`config.mk`:
```
export PLATFORM = asap7
export DESIGN_NAME = roll_scheduler_flat
export DESIGN_NICKNAME = d
export VERILOG_FILES = /design/src/rtl/roll_scheduler_if.sv /design/src/rtl/roll_scheduler.sv /design/src/flat_wrapper.sv
export SDC_FILE = /design/constraint.sdc
export NUM_CORES = 1
export LEC_CHECK = 0
export ABC_AREA = 1
export BUFFER_PORTS_ARGS = -buffer_cell BUFx3_ASAP7_75t_R
export CORE_MARGIN = 1
export CORE_UTILIZATION = 48
export CORNER = BC
export DETAILED_ROUTE_END_ITERATION = 10
export HOLD_SLACK_MARGIN = 10.0
export MAX_ROUTING_LAYER = M5
export PLACE_DENSITY_LB_ADDON = 0.2
export SLEW_MARGIN = 0
export SYNTH_ARGS = -nofsm -noshare
export SYNTH_HDL_FRONTEND = slang
export SYNTH_SLANG_ARGS = --single-unit
```
`constraint.sdc`:
```
# times in ps, capacitances in fF
create_clock -name i_clk -period 270 [get_ports i_clk]
set_input_delay 13.5 -clock i_clk [delete_from_list [all_inputs] [get_ports i_clk]]
set_output_delay 13.5 -clock i_clk [all_outputs]
set_load 5 [all_outputs]
```
`src/rtl/roll_scheduler_if.sv`:
```
// rtl/roll_scheduler_if.sv - RNG byte and roll result handshakes for roll_scheduler
// The slave modport is the scheduler; master is the RNG/UART side.
interface roll_scheduler_if #(
    parameter int SUM_W = 8
);
    logic             i_rand_valid;
    logic [7:0]       i_rand_data;
    logic             o_rand_ready;
    logic             o_roll_valid;
    logic [SUM_W-1:0] o_roll_sum;
    logic [4:0]       o_last_die;
    logic             o_err;
    logic             i_roll_ready;
    logic             o_stop;

    modport slave (
        input  i_rand_valid, i_rand_data, i_roll_ready,
        output o_rand_ready, o_roll_valid, o_roll_sum, o_last_die, o_err, o_stop
    );

    modport master (
        output i_rand_valid, i_rand_data, i_roll_ready,
        input  o_rand_ready, o_roll_valid, o_roll_sum, o_last_die, o_err, o_stop
    );
endinterface

```
`src/rtl/roll_scheduler.sv`:
```
// rtl/roll_scheduler.sv - multi-die roll sequencer, mask-and-reject face mapping
// Optional DICE_ADVANTAGE_EN: i_adv takes the larger of two accepted values per die.
module roll_scheduler #(
    parameter int MAX_DICE  = 8,
    parameter int MAX_RETRY = 16,
    parameter int SUM_W     = 8
) (
    input  logic       i_clk,
    input  logic       i_reset,
    input  logic       i_start,
    input  logic [2:0] i_die_sel,
    input  logic [3:0] i_count,
`ifdef DICE_ADVANTAGE_EN
    input  logic       i_adv,
`endif
    output logic       o_busy,
    roll_scheduler_if.slave bus
);
    localparam int RTW = $clog2(MAX_RETRY + 1);

    typedef enum logic [1:0] {S_IDLE, S_FETCH, S_CHECK, S_OUTPUT} state_t;

    state_t           r_state, w_next;
    logic [2:0]       r_die_sel;
    logic [3:0]       r_remaining;
    logic [RTW-1:0]   r_retry;
    logic [7:0]       r_v;
    logic [SUM_W-1:0] r_sum;
    logic [4:0]       r_last;
    logic             r_err;
    logic             r_stop;
`ifdef DICE_ADVANTAGE_EN
    logic             r_adv;
    logic             r_first_done;
    logic [4:0]       r_first_val;
`endif

    logic [7:0]     w_n, w_m;
    logic           w_sel_ok;
    logic [3:0]     w_count;
    logic           w_accept;
    logic [4:0]     w_face;
    logic [RTW-1:0] w_retry_inc;
    logic           w_retry_max;
    logic           w_die_done;
    logic [4:0]     w_die_val;
    logic           w_final;

    always_comb begin
        w_n = 8'd0;
        w_m = 8'd0;
        case (r_die_sel)
            3'd0: begin w_n = 8'd4;  w_m = 8'd3;  end
            3'd1: begin w_n = 8'd6;  w_m = 8'd7;  end
            3'd2: begin w_n = 8'd8;  w_m = 8'd7;  end
            3'd3: begin w_n = 8'd10; w_m = 8'd15; end
            3'd4: begin w_n = 8'd12; w_m = 8'd15; end
            3'd5: begin w_n = 8'd20; w_m = 8'd31; end
            default: begin w_n = 8'd0; w_m = 8'd0; end
        endcase
    end

    always_comb begin
        w_count = i_count;
        if (i_count == 4'd0)
            w_count = 4'd1;
        else if (32'(i_count) > MAX_DICE)
            w_count = 4'(MAX_DICE);
    end

    assign w_sel_ok    = (i_die_sel <= 3'd5);
    assign w_accept    = (r_v < w_n);
    assign w_face      = r_v[4:0] + 5'd1;
    assign w_retry_inc = r_retry + RTW'(1);
    assign w_retry_max = (w_retry_inc == RTW'(MAX_RETRY));

`ifdef DICE_ADVANTAGE_EN
    // First accepted value of an advantage die is parked; the second decides the die.
    assign w_die_done = !r_adv || r_first_done;
    assign w_die_val  = (r_first_done && (r_first_val > w_face)) ? r_first_val : w_face;
`else
    assign w_die_done = 1'b1;
    assign w_die_val  = w_face;
`endif

    assign w_final = w_accept && w_die_done && (r_remaining == 4'd1);

    always_ff @(posedge i_clk or posedge i_reset) begin
        if (i_reset)
            r_state <= S_IDLE;
        else
            r_state <= w_next;
    end

    always_comb begin
        w_next = r_state;
        case (r_state)
            S_IDLE:   if (i_start) w_next = w_sel_ok ? S_FETCH : S_OUTPUT;
            S_FETCH:  if (bus.i_rand_valid) w_next = S_CHECK;
            S_CHECK: begin
                if (w_accept)
                    w_next = w_final ? S_OUTPUT : S_FETCH;
                else
                    w_next = w_retry_max ? S_OUTPUT : S_FETCH;
            end
            S_OUTPUT: if (bus.i_roll_ready) w_next = S_IDLE;
            default:  w_next = S_IDLE;
        endcase
    end

    always_ff @(posedge i_clk or posedge i_reset) begin
        if (i_reset) begin
            r_die_sel    <= 3'd0;
            r_remaining  <= 4'd0;
            r_retry      <= '0;
            r_v          <= 8'd0;
            r_sum        <= '0;
            r_last       <= 5'd0;
            r_err        <= 1'b0;
            r_stop       <= 1'b0;
`ifdef DICE_ADVANTAGE_EN
            r_adv        <= 1'b0;
            r_first_done <= 1'b0;
            r_first_val  <= 5'd0;
`endif
        end else begin
            r_stop <= (r_state == S_OUTPUT) && bus.i_roll_ready;
            case (r_state)
                S_IDLE: begin
                    if (i_start) begin
                        r_die_sel   <= i_die_sel;
                        r_remaining <= w_count;
                        r_retry     <= '0;
                        r_sum       <= '0;
                        r_last      <= 5'd0;
                        r_err       <= !w_sel_ok;
`ifdef DICE_ADVANTAGE_EN
                        r_adv        <= i_adv;
                        r_first_done <= 1'b0;
`endif
                    end
                end
                S_FETCH: begin
                    if (bus.i_rand_valid)
                        r_v <= bus.i_rand_data & w_m;
                end
                S_CHECK: begin
                    if (w_accept) begin
                        r_retry <= '0;
                        if (w_die_done) begin
                            r_sum       <= r_sum + SUM_W'(w_die_val);
                            r_last      <= w_die_val;
                            r_remaining <= r_remaining - 4'd1;
`ifdef DICE_ADVANTAGE_EN
                            r_first_done <= 1'b0;
`endif
                        end
`ifdef DICE_ADVANTAGE_EN
                        else begin
                            r_first_val  <= w_face;
                            r_first_done <= 1'b1;
                        end
`endif
                    end else begin
                        r_retry <= w_retry_inc;
                        if (w_retry_max)
                            r_err <= 1'b1;
                    end
                end
                default: ;
            endcase
        end
    end

    assign o_busy           = (r_state != S_IDLE);
    assign bus.o_rand_ready = (r_state == S_FETCH);
    assign bus.o_roll_valid = (r_state == S_OUTPUT);
    assign bus.o_roll_sum   = r_sum;
    assign bus.o_last_die   = r_last;
    assign bus.o_err        = r_err;
    assign bus.o_stop       = r_stop;
endmodule

```
`src/flat_wrapper.sv`:
```
// flat-port wrapper written by rule: the top's interface ports become plain ports
module roll_scheduler_flat 
#(
    parameter int MAX_DICE  = 8,
    parameter int MAX_RETRY = 16,
    parameter int SUM_W     = 8
)
  (i_clk, i_reset, i_start, i_die_sel, i_count, o_busy, bus_i_rand_valid, bus_i_rand_data, bus_i_roll_ready, bus_o_rand_ready, bus_o_roll_valid, bus_o_roll_sum, bus_o_last_die, bus_o_err, bus_o_stop);
  roll_scheduler_if #(.SUM_W(SUM_W)) bus_i ();
  input  logic i_clk;
  input  logic i_reset;
  input  logic i_start;
  input  logic [2:0] i_die_sel;
  input  logic [3:0] i_count;
  output logic o_busy;
  input wire logic [$bits(bus_i.i_rand_valid)-1:0] bus_i_rand_valid;
  input wire logic [$bits(bus_i.i_rand_data)-1:0] bus_i_rand_data;
  input wire logic [$bits(bus_i.i_roll_ready)-1:0] bus_i_roll_ready;
  output wire logic [$bits(bus_i.o_rand_ready)-1:0] bus_o_rand_ready;
  output wire logic [$bits(bus_i.o_roll_valid)-1:0] bus_o_roll_valid;
  output wire logic [$bits(bus_i.o_roll_sum)-1:0] bus_o_roll_sum;
  output wire logic [$bits(bus_i.o_last_die)-1:0] bus_o_last_die;
  output wire logic [$bits(bus_i.o_err)-1:0] bus_o_err;
  output wire logic [$bits(bus_i.o_stop)-1:0] bus_o_stop;
  assign bus_i.i_rand_valid = bus_i_rand_valid;
  assign bus_i.i_rand_data = bus_i_rand_data;
  assign bus_i.i_roll_ready = bus_i_roll_ready;
  assign bus_o_rand_ready = bus_i.o_rand_ready;
  assign bus_o_roll_valid = bus_i.o_roll_valid;
  assign bus_o_roll_sum = bus_i.o_roll_sum;
  assign bus_o_last_die = bus_i.o_last_die;
  assign bus_o_err = bus_i.o_err;
  assign bus_o_stop = bus_i.o_stop;
  roll_scheduler #(.MAX_DICE(MAX_DICE), .MAX_RETRY(MAX_RETRY), .SUM_W(SUM_W)) u_core (.i_clk(i_clk), .i_reset(i_reset), .i_start(i_start), .i_die_sel(i_die_sel), .i_count(i_count), .o_busy(o_busy), .bus(bus_i));
endmodule
```
==> flow_summary.yaml, run 1 <==
timing:
  setup_viol: 0
  worst_clock_skew_ps: 3.68
  slew-limit-headroom_pct: 70.5
  finalCritPeriodShare_pct: 89.8
  fmax_ghz: 4.13
  hold_violations: 0
  period_minus_slack_ps: 242
  rsz0062_at_grt: "no"
  finalMaxSlewViolations: 0
  fin_tns_setup_ps: 0
  tightest_slew_ps: 94.3
detailed_routing:
  routed_wl_um: 605
  drc: 0
  drtAntennaViolNets: 0
  vias: 2493
  dr.pass1.iters: 3
  avgViaCountPerCell: 5.81
  wl_per_cell_um: 1.41
  initialDrtViolationCount: 34
clock_tree:
  clock_sinks: 34
  htreeDepth: 2
  clk_pin_slew_worst_paths_ps: 23
  cts_resized: 0
  cts_tree: "built"
  cts_root_buffer: "BUFx2"
  numCtsBuffers: 5
  cts_max_path_buffers: 2
  clock_latency_ps: 38
grt:
  grt_max_degree: 35
  grt_pass1_wl_mm: 1.04
  grt_overflow: 0
  grt_pass1_vias: 2437
  grt_use_total_pct: 9.40
logic_synthesis:
  ys_seq_area_share_pct: 36.9
  syn_avg_cell_area_um2: 0.130
  synthCells: 268
  yosysTopAreaCell: "DFFASRHQNx1"
  ys_seq_elements: 34
  synth_top_area_share_pct: 36.9
  synth_area_leaders: "DFFASRHQNx1 (37%), NOR2x1 (6.8%), NAND2x1 (6.3%)"
  synth_area_um2: 34.9
  ys_types: 31
  yosysWarningCount: 1
die:
  io_pins: 38
  core_area_um2: 71.0
  die_width_um: 10.5
  rows: 31
  dieArea_um2: 111
  die_y_um: 10.5
  start_util_pct: 49.2
worst_setup_path:
  rr_startpoint: "u_core.r_die_sel[1]"
  startpoint_type: "flip-flop"
  arrival_ps: 266
  cp-end-kind: "flip-flop"
  r2r_slack_ps: 28
  crit_fanout: 14
  r2r-end: "u_core.bus.o_roll_sum[7]"
  required_ps: 294
  path_class: "flip-flop to flip-flop"
  reg2reg_depth: 10
layout:
  num-fill-cells: 392
  fin_util_pct: 61.1
  diodes: 0
  nets: 390
  drive_gt1_share_pct: 32.7
  regArea_um2: 12.9
  synthToLayoutAreaGrowth_pct: 24.2
  stdcell_area_um2: 43.4
  multi_input_area_um2: 18.5
pwr:
  peakVddDrop_mv: 6.38
  p_int_w: 0.000752
  p_seq_share_pct: 25.3
  powerDensity_nw_per_um2: 33700
  totalPowerFinal_w: 0.00146
  clkPwrFrac_pct: 6.9
  switching_share_pct: 48.5
  p_switching_w: 0.000708
  p_leak_nw: 21.8
  pwr-share-comb_pct: 67.8
min_path:
  hold_class: "input pin to asynchronous set/reset pin"
place:
  dp_hpwl_um: 467
  io_buffer_count: 34
  postPlaceCellArea_um2: 40.7
  place_congestion: 0.546
run_status:
  status: "finished, final reports clean"
run:
  cap_violations: 0
what timing repair did:
| item | CTS | global route |
|---|---|---|
| endpoints found under the hold margin | 49 | 0 |
| setup buffers | 0 | 0 |
| hold buffers | 29 | 0 |
| endpoints found under the setup margin | 0 | 0 |
worst max-delay path, cell delays in order, from the launching register on:
cell	delay, ps
DFFASRHQNx1	74
NAND2x1	28
OAI21x1	13
NAND2x1	11
NOR2x1	9
OAI21x1	17
AOI21x1	13
BUFx6f	23
NAND2x1	12
OAI21x1	11
AOI21x1	11
state kept, by name, indices dropped and copies added, names as in the netlist:
name / count
u_core.bus.o_roll_sum: 8
u_core.bus.o_last_die: 5
u_core.r_retry: 5
u_core.r_v: 5
u_core.r_remaining: 4
u_core.r_die_sel: 3
u_core.r_state: 2
u_core.bus.o_err: 1
u_core.bus.o_stop: 1
how the worst max path moves through the flow:
stage / startpoint / end / slack (ps) / cells after the start
after CTS: u_core.r_die_sel[1] / u_core.bus.o_roll_sum[7] / 29 / 10
after floorplan: u_core.r_v[1] / u_core.bus.o_roll_sum[4] / 45 / 8
after detailed placement: u_core.r_die_sel[1] / u_core.bus.o_roll_sum[7] / 33 / 10
final: u_core.r_die_sel[1] / u_core.bus.o_roll_sum[7] / 28 / 10
after global placement: u_core.r_die_sel[2] / u_core.bus.o_last_die[3] / 34 / 9
after global routing: u_core.r_die_sel[1] / u_core.bus.o_roll_sum[7] / 18 / 10
cell usage after synthesis:
| cell | n |
|---|---|
| OAI21x1 | 14 |
| NOR2x1 | 27 |
| NAND2x2 | 2 |
| XOR2x1 | 2 |
| XOR2x2 | 5 |
| NAND3x1 | 7 |
| OR4x1 | 2 |
| AND3x1 | 10 |
| AND2x2 | 5 |
| AO32x1 | 5 |
| BUFx3 | 3 |
| OR5x1 | 1 |
| INVx1 | 47 |
| AOI21x1 | 18 |
| NAND2x1 | 25 |
| BUFx4f | 1 |
| INVx2 | 6 |
| AO21x2 | 4 |
| FAx1 | 2 |
| OA21x2 | 8 |
| XNOR2x2 | 4 |
| AO22x1 | 2 |
| AO21x1 | 17 |
| DFFASRHQNx1 | 34 |
| OA211x2 | 2 |
| MAJx2 | 1 |
| NOR2x2 | 6 |
| AND2x4 | 1 |
| BUFx6f | 4 |
| TIEHIx1 | 1 |
| BUFx2 | 2 |
cell usage in the layout (no fill, tap or decap):
cell type / instances
NAND2x2: 2
XNOR2x2: 4
NAND3x1: 7
BUFx8: 1
AO21x1: 17
INVx1: 47
DFFASRHQNx1: 34
BUFx6f: 1
NOR2x1: 27
NAND2x1: 25
BUFx3: 40
FAx1: 2
NOR2x2: 6
OA211x2: 2
INVx2: 6
TIEHIx1: 34
AND2x4: 1
OR5x1: 1
XOR2x2: 5
OAI21x1: 14
XOR2x1: 2
OA21x2: 8
AO21x2: 4
AO32x1: 5
AO22x1: 2
AND2x2: 5
BUFx2: 34
OR4x1: 2
AND3x1: 10
MAJx2: 1
AOI21x1: 18
power groups by stage:
stage | Sequential, W | Clock, W | Combinational, W
2_1_floorplan | 0.000339 | 0 | 0.000891
3_3_place_gp | 0.000374 | 0 | 0.000969
3_5_place_dp | 0.000375 | 0 | 0.000977
4_1_cts | 0.000370 | 0.000104 | 0.000996
5_1_grt | 0.000376 | 0.000110 | 0.00103
6_report | 0.000369 | 0.000101 | 0.000989
stage by stage:
step | hold slack, ps | setup WS (ps) | std cells
after global placement | 26.8 | 33.5 | 394
final | 11.4 | 27.6 | 429
after detailed placement | 27.0 | 33.5 | 394
after global routing | 11.0 | 17.6 | 429
after floorplan | 15.0 | 44.8 | 301
after CTS | 11.0 | 29.0 | 429
metal layers:
layer  GRT usage, %  wire length, um  vias up
M1                -                -     1005
M2             14.6              222     1363
M3             15.9              318       98
M4             2.06               41       27
M5             2.29               23        0
M6                -                0        0
M7                -                0        -
layout make-up:
type | count | share of cell area, %
inverter | 53 | 5.55
tap | 62 | 4.17
tie | 34 | 3.43
clock buffer | 6 | 1.24
timing repair buffer | 70 | 13.3
sequential | 34 | 29.7
multi-input combinational | 170 | 42.6
cells by family (layout without fill, tap and decap cells):
group | Yosys count | count (layout) | synth area share, %
buffers and inverters | 63 | 129 | 10.1
flip-flops | 34 | 34 | 36.9
AO/OA/AOI/OAI | 70 | 70 | 21.5
XOR/XNOR | 11 | 11 | 5.14
adder cells (fa/ha/maj) | 3 | 3 | 1.54
AND/OR/NAND/NOR | 86 | 86 | 24.7
other | 1 | 34 | 0.125
Note: power is estimated with default switching activity, not from simulation.
==> run 2: changes to the inputs <==
--- a/config.mk
+++ b/config.mk
@@ -7,8 +7,10 @@
 export LEC_CHECK = 0
 export ABC_AREA = 1
 export BUFFER_PORTS_ARGS = -buffer_cell BUFx3_ASAP7_75t_R
+export CELL_PAD_IN_SITES_DETAIL_PLACEMENT = 1
+export CELL_PAD_IN_SITES_GLOBAL_PLACEMENT = 1
 export CORE_MARGIN = 1
-export CORE_UTILIZATION = 48
+export CORE_UTILIZATION = 46
 export CORNER = BC
 export DETAILED_ROUTE_END_ITERATION = 10
 export HOLD_SLACK_MARGIN = 10.0
==> run 2 against run 1 <==
  * Clock skew is 0.38 ps lower
  * Die area is 3.5% higher
  * Count of clock-buffer cells in the layout is 1 higher
  * Fmax is 1.4% lower
  * Combinational power is 1% lower
  * Largest power group unchanged
==> flow_summary.yaml, run 2 (synthesized netlist as in run 1, its figures left out) <==
run_status:
  status: "finished, final reports clean"
worst_setup_path:
  crit_start: "u_core.r_die_sel[1]"
  reg2reg_depth: 10
  startpoint_type: "flip-flop"
  r2r_slack_ps: 24
  r2r-end: "u_core.bus.o_roll_sum[7]"
  worstPathCellList: "NAND2x1 -> OAI21x1 -> NAND2x1 -> NOR2x1 -> OAI21x1 -> AOI21x1 -> BUFx6f -> NAND2x1 -> OAI21x1 -> AOI21x1"
  critPathCapture: "u_core.bus.o_roll_sum[7]"
  rr_startpoint: "u_core.r_die_sel[1]"
  crit_fanout: 16
  path_class: "flip-flop to flip-flop"
  cp-end-kind: "flip-flop"
  cpPeakStageDelay_ps: 79
  arrival_ps: 271
  required_ps: 295
  slowest_stage: "DFFASRHQNx1"
grt:
  grt_pass1_wl_mm: 1.19
  grt_pass1_vias: 2569
  grt_use_total_pct: 10.5
  grt_max_degree: 35
  grt_overflow: 0
layout:
  final_cell_mix: "INVx1 (47), BUFx2 (39), BUFx3 (37)"
  diodes: 0
  multi_input_area_um2: 18.5
  nets: 390
  synthToLayoutAreaGrowth_pct: 24.2
  fin_cells: 431
  regArea_um2: 12.9
  layout_commonest_cell: "INVx1"
  drive_gt1_share_pct: 33.1
  num-fill-cells: 578
  stdcell_area_um2: 43.4
  largest_register_ffs: 8
  fin_util_pct: 60.0
detailed_routing:
  dr.pass1.iters: 3
  dr_wl_m3_um: 373
  avgViaCountPerCell: 5.76
  drtAntennaViolNets: 0
  wl_per_cell_um: 1.59
  vias: 2481
  drc: 0
  routed_wl_um: 686
  initialDrtViolationCount: 32
  m4_length_um: 39
  wl_m2_um: 246
timing:
  tightest_slew_ps: 86.5
  slew-limit-headroom_pct: 73.0
  hold_violations: 0
  finalMaxSlewViolations: 0
  setup_viol: 0
  period_minus_slack_ps: 246
  fin_tns_setup_ps: 0
  finalCritPeriodShare_pct: 91.1
  fmax_ghz: 4.07
  rsz0062_at_grt: "no"
  setup_slack_ps: 24.2
  worst_clock_skew_ps: 3.30
pwr:
  p_leak_nw: 21.7
  switching_share_pct: 49.3
  p_seq_share_pct: 26.2
  p_int_w: 0.000742
  clkPwrFrac_pct: 6.9
  pwr-share-comb_pct: 66.8
  peakVddDrop_mv: 6.54
  p_switching_w: 0.000722
  powerDensity_nw_per_um2: 33800
place:
  dp_hpwl_um: 511
  io_buffer_count: 34
  dp_cells: 391
  place_congestion: 0.573
  postPlaceCellArea_um2: 40.4
  pre_cts_ws_ps: 28.0
die:
  start_util_pct: 48.3
  io_pins: 38
  dieArea_um2: 115
  die_y_um: 10.7
  rows: 31
  die_width_um: 10.7
  core_area_um2: 72.3
clock_tree:
  clk_pin_slew_worst_paths_ps: 24
  cts_root_buffer: "BUFx2"
  numCtsBuffers: 5
  cts_resized: 0
  clock_sinks: 34
  clock_latency_ps: 38
  cts_tree: "built"
  cts_max_path_buffers: 2
  htreeDepth: 2
min_path:
  hold_class: "input pin to flip-flop"
run:
  cap_violations: 0
run 2: cell count changes in the layout (fill, tap and decap cells not counted), sizes merged:
cell  before  now
INV       53   54
BUF       76   77
run 2: worst max-delay path, delay by kind of cell (launching register included):
family,cells,cell delay (ps)
simple gates,4,62
compound gates,5,68
buf+inv,1,21
flops,1,79
run 2: metrics by stage:
stage	hold slack, ps	power (W)
after global routing	11.4	0.00153
final	12.5	0.00146
after global placement	26.8	0.00133
after detailed placement	27.0	0.00135
after floorplan	15.0	0.00123
after CTS	11.2	0.00147
run 2: metal layers:
layer  track usage (%)  vias to the layer above  share of wire (%)
M5                2.48                        0                3.8
M2                16.5                     1357                 36
M4                2.06                       31                5.7
M3                18.0                       86                 54
M7                   -                        -                  0
M1                   -                     1007                  -
M6                   -                        0                  0
run 2: worst min-delay path by stage:
stage / from / endpoint / slack, ps / depth (start not counted)
final: i_count[2] / u_core.r_remaining[2] / 13 / 4
after global routing: i_count[2] / u_core.r_remaining[2] / 11 / 4
after CTS: bus_i_rand_valid / u_core.r_state[1] / 11 / 5
after detailed placement: bus_i_roll_ready / u_core.bus.o_stop / 27 / 2
after global placement: bus_i_roll_ready / u_core.bus.o_stop / 27 / 2
after floorplan: bus_i_roll_ready / u_core.bus.o_stop / 15 / 1
run 2: what timing repair did:
action	in CTS	in global routing
hold buffers	32	0
endpoints found under the hold margin	50	0
setup buffers	0	0
run 2: layout make-up:
| cell class | instances | share of cell area [%] |
|---|---|---|
| Multi-Input combinational cell | 170 | 42.6 |
| Sequential cell | 34 | 29.7 |
| Clock inverter | 1 | 0.168 |
| Inverter | 53 | 5.55 |
| Tie cell | 34 | 3.43 |
| Tap cell | 62 | 4.17 |
| Timing Repair Buffer | 70 | 13.2 |
| Clock buffer | 7 | 1.18 |
run 2: power groups by stage:
stage | registers, W | logic [W] | clock network [W]
CTS | 0.000385 | 0.000983 | 0.000105
finish | 0.000384 | 0.000978 | 0.000102
global route | 0.000391 | 0.00103 | 0.000111
detailed placement | 0.000390 | 0.000955 | 0
global placement | 0.000388 | 0.000943 | 0
floorplan | 0.000339 | 0.000891 | 0
==> run 3: changes to the inputs <==
--- a/config.mk
+++ b/config.mk
@@ -10,7 +10,7 @@
 export CELL_PAD_IN_SITES_DETAIL_PLACEMENT = 1
 export CELL_PAD_IN_SITES_GLOBAL_PLACEMENT = 1
 export CORE_MARGIN = 1
-export CORE_UTILIZATION = 46
+export CORE_UTILIZATION = 48
 export CORNER = BC
 export DETAILED_ROUTE_END_ITERATION = 10
 export HOLD_SLACK_MARGIN = 10.0
==> constraint.sdc (replaced) <==
# times in ps, capacitances in fF
create_clock -name i_clk -period 293 [get_ports i_clk]
set_input_delay 14.65 -clock i_clk [delete_from_list [all_inputs] [get_ports i_clk]]
set_output_delay 14.65 -clock i_clk [all_outputs]
set_load 5 [all_outputs]
==> run 3 against run 2 <==
  * Non-clock buffer count fell by 4
  * Routed wire length grew 5.0%
  * Die area fell by 3.4%
  * Worst setup slack improved by 14 ps
  * Register-to-register slack improved by 14 ps
  * Clock power increased by 26%
  * Sequential power is 8.3% lower
  * Total power fell by 5.7%
  * Highest routed layer unchanged
==> flow_summary.yaml, run 3 (synthesized netlist as in run 1, its figures left out) <==
layout:
  layout_commonest_cell: "INVx1"
  diodes: 0
  synthToLayoutAreaGrowth_pct: 24.2
  fin_util_pct: 61.1
  final_cell_mix: "INVx1 (47), BUFx3 (37), DFFASRHQNx1 (34), TIEHIx1 (34), BUFx2 (33)"
  largest_register_ffs: 8
  nets: 386
  drive_gt1_share_pct: 32.3
  fin_cells: 427
die:
  die_width_um: 10.5
  start_util_pct: 49.2
  io_pins: 38
  die_y_um: 10.5
  core_area_um2: 71.0
  rows: 31
  dieArea_um2: 111
timing:
  setup_viol: 0
  hold_violations: 0
  rsz0062_at_grt: "no"
  period_minus_slack_ps: 254
  fin_tns_setup_ps: 0
  tightest_slew_ps: 216
  finalMaxSlewViolations: 0
  finalCritPeriodShare_pct: 86.8
  fmax_ghz: 3.93
  worst_clock_skew_ps: 3.68
  slew-limit-headroom_pct: 32.5
worst_setup_path:
  crit_fanout: 10
  required_ps: 318
  rr_startpoint: "u_core.r_die_sel[1]"
  arrival_ps: 280
  slowest_stage: "DFFASRHQNx1"
  path_class: "flip-flop to flip-flop"
  r2r_slack_ps: 39
  critPathCapture: "u_core.bus.o_roll_sum[4]"
  reg2reg_depth: 9
  cp-end-kind: "flip-flop"
  cpPeakStageDelay_ps: 79
  worstPathCellList: "NAND2x1 -> OAI21x1 -> NAND2x1 -> NOR2x1 -> OAI21x1 -> AOI21x1 -> BUFx6f -> OAI21x1 -> OA21x2"
  startpoint_type: "flip-flop"
  r2r-end: "u_core.bus.o_roll_sum[4]"
  crit_start: "u_core.r_die_sel[1]"
  path_common_cell: "OAI21x1"
pwr:
  clkPwrFrac_pct: 9.4
  pwr-share-comb_pct: 65.1
  p_seq_share_pct: 25.5
  peakVddDrop_mv: 5.38
  powerDensity_nw_per_um2: 31800
  p_int_w: 0.000714
  totalPowerFinal_w: 0.00138
  p_leak_nw: 21.9
  p_switching_w: 0.000667
  switching_share_pct: 48.3
clock_tree:
  clock_sinks: 34
  cts_root_buffer: "BUFx2"
  cts_max_path_buffers: 2
  cts_tree: "built"
  holdBufCountCts: 26
  clk_pin_slew_worst_paths_ps: 25
  htreeDepth: 2
  clock_latency_ps: 39
  numCtsBuffers: 5
  cts_resized: 0
  cts_setup_buffers: 0
detailed_routing:
  initialDrtViolationCount: 46
  drc: 0
  vias: 2508
  drtAntennaViolNets: 0
  routed_wl_um: 720
  wl_per_cell_um: 1.69
  dr.pass1.iters: 3
  avgViaCountPerCell: 5.87
run:
  cap_violations: 0
grt:
  grt_overflow: 0
  use_m3_pct: 19.4
  grt_max_degree: 35
  grt_use_total_pct: 11.3
  grt_pass1_wl_mm: 1.22
  grt_pass1_vias: 2648
  grt_use_m4_pct: 2.31
  busiest_layer: "M3"
  grtUsagem2_pct: 17.4
run_status:
  status: "finished, final reports clean"
place:
  dp_hpwl_um: 525
  place_congestion: 0.565
  dp_cells: 391
  io_buffer_count: 34
min_path:
  hold_class: "input pin to flip-flop"
==> run 3: worst min path at each step <==
| stage | from | to | cells after the start |
|---|---|---|---|
| 2_1_floorplan | bus_i_roll_ready | u_core.bus.o_stop | 1 |
| 3_3_place_gp | bus_i_roll_ready | u_core.bus.o_stop | 2 |
| 3_5_place_dp | bus_i_roll_ready | u_core.bus.o_stop | 2 |
| 4_1_cts | i_die_sel[1] | u_core.r_die_sel[1] | 4 |
| 5_1_grt | i_count[0] | u_core.r_remaining[0] | 5 |
| 6_report | i_count[0] | u_core.r_remaining[0] | 5 |
==> run 3: layer usage <==
metal  part of all wire [%]  wire, um
M2                       37       265
M3                       54       389
M4                      5.3        38
M5                      3.8        27
M6                        0         0
M7                        0         0
==> run 3: layout make-up <==
| cell class | instances | area, um^2 |
|---|---|---|
| Clock buffer | 8 | 0.889 |
| Fill cell | 570 | 27.6 |
| Inverter | 53 | 2.41 |
| Multi-Input combinational cell | 170 | 18.5 |
| Sequential cell | 34 | 12.9 |
| Tap cell | 62 | 1.81 |
| Tie cell | 34 | 1.49 |
| Timing Repair Buffer | 66 | 5.42 |
==> run 3: stage by stage <==
stage	hold slack [ps]	instance area (um^2)	setup WS, ps
CTS	10.0	43.2	41.0
floorplan	16.1	36.4	67.8
global route	10.9	43.4	27.6
global placement	28.0	40.4	46.7
detailed placement	28.3	40.4	45.2
finish	12.1	43.4	38.6
==> run 3: power by group through the flow <==
stage / combinational [W] / sequential, W / clock [W]
floorplan: 0.000821 / 0.000313 / 0
global placement: 0.000878 / 0.000356 / 0
detailed placement: 0.000887 / 0.000357 / 0
CTS: 0.000901 / 0.000352 / 0.000131
global route: 0.000943 / 0.000359 / 0.000137
finish: 0.000899 / 0.000352 / 0.000129
==> run 3: critical path: cells and delay by family (launching register included) <==
| family | cells | cell delay (ps) |
|---|---|---|
| buffers and inverters | 1 | 25 |
| DFF | 1 | 79 |
| and+or+nand+nor | 3 | 49 |
| AOI/OAI and AO/OA | 5 | 84 |
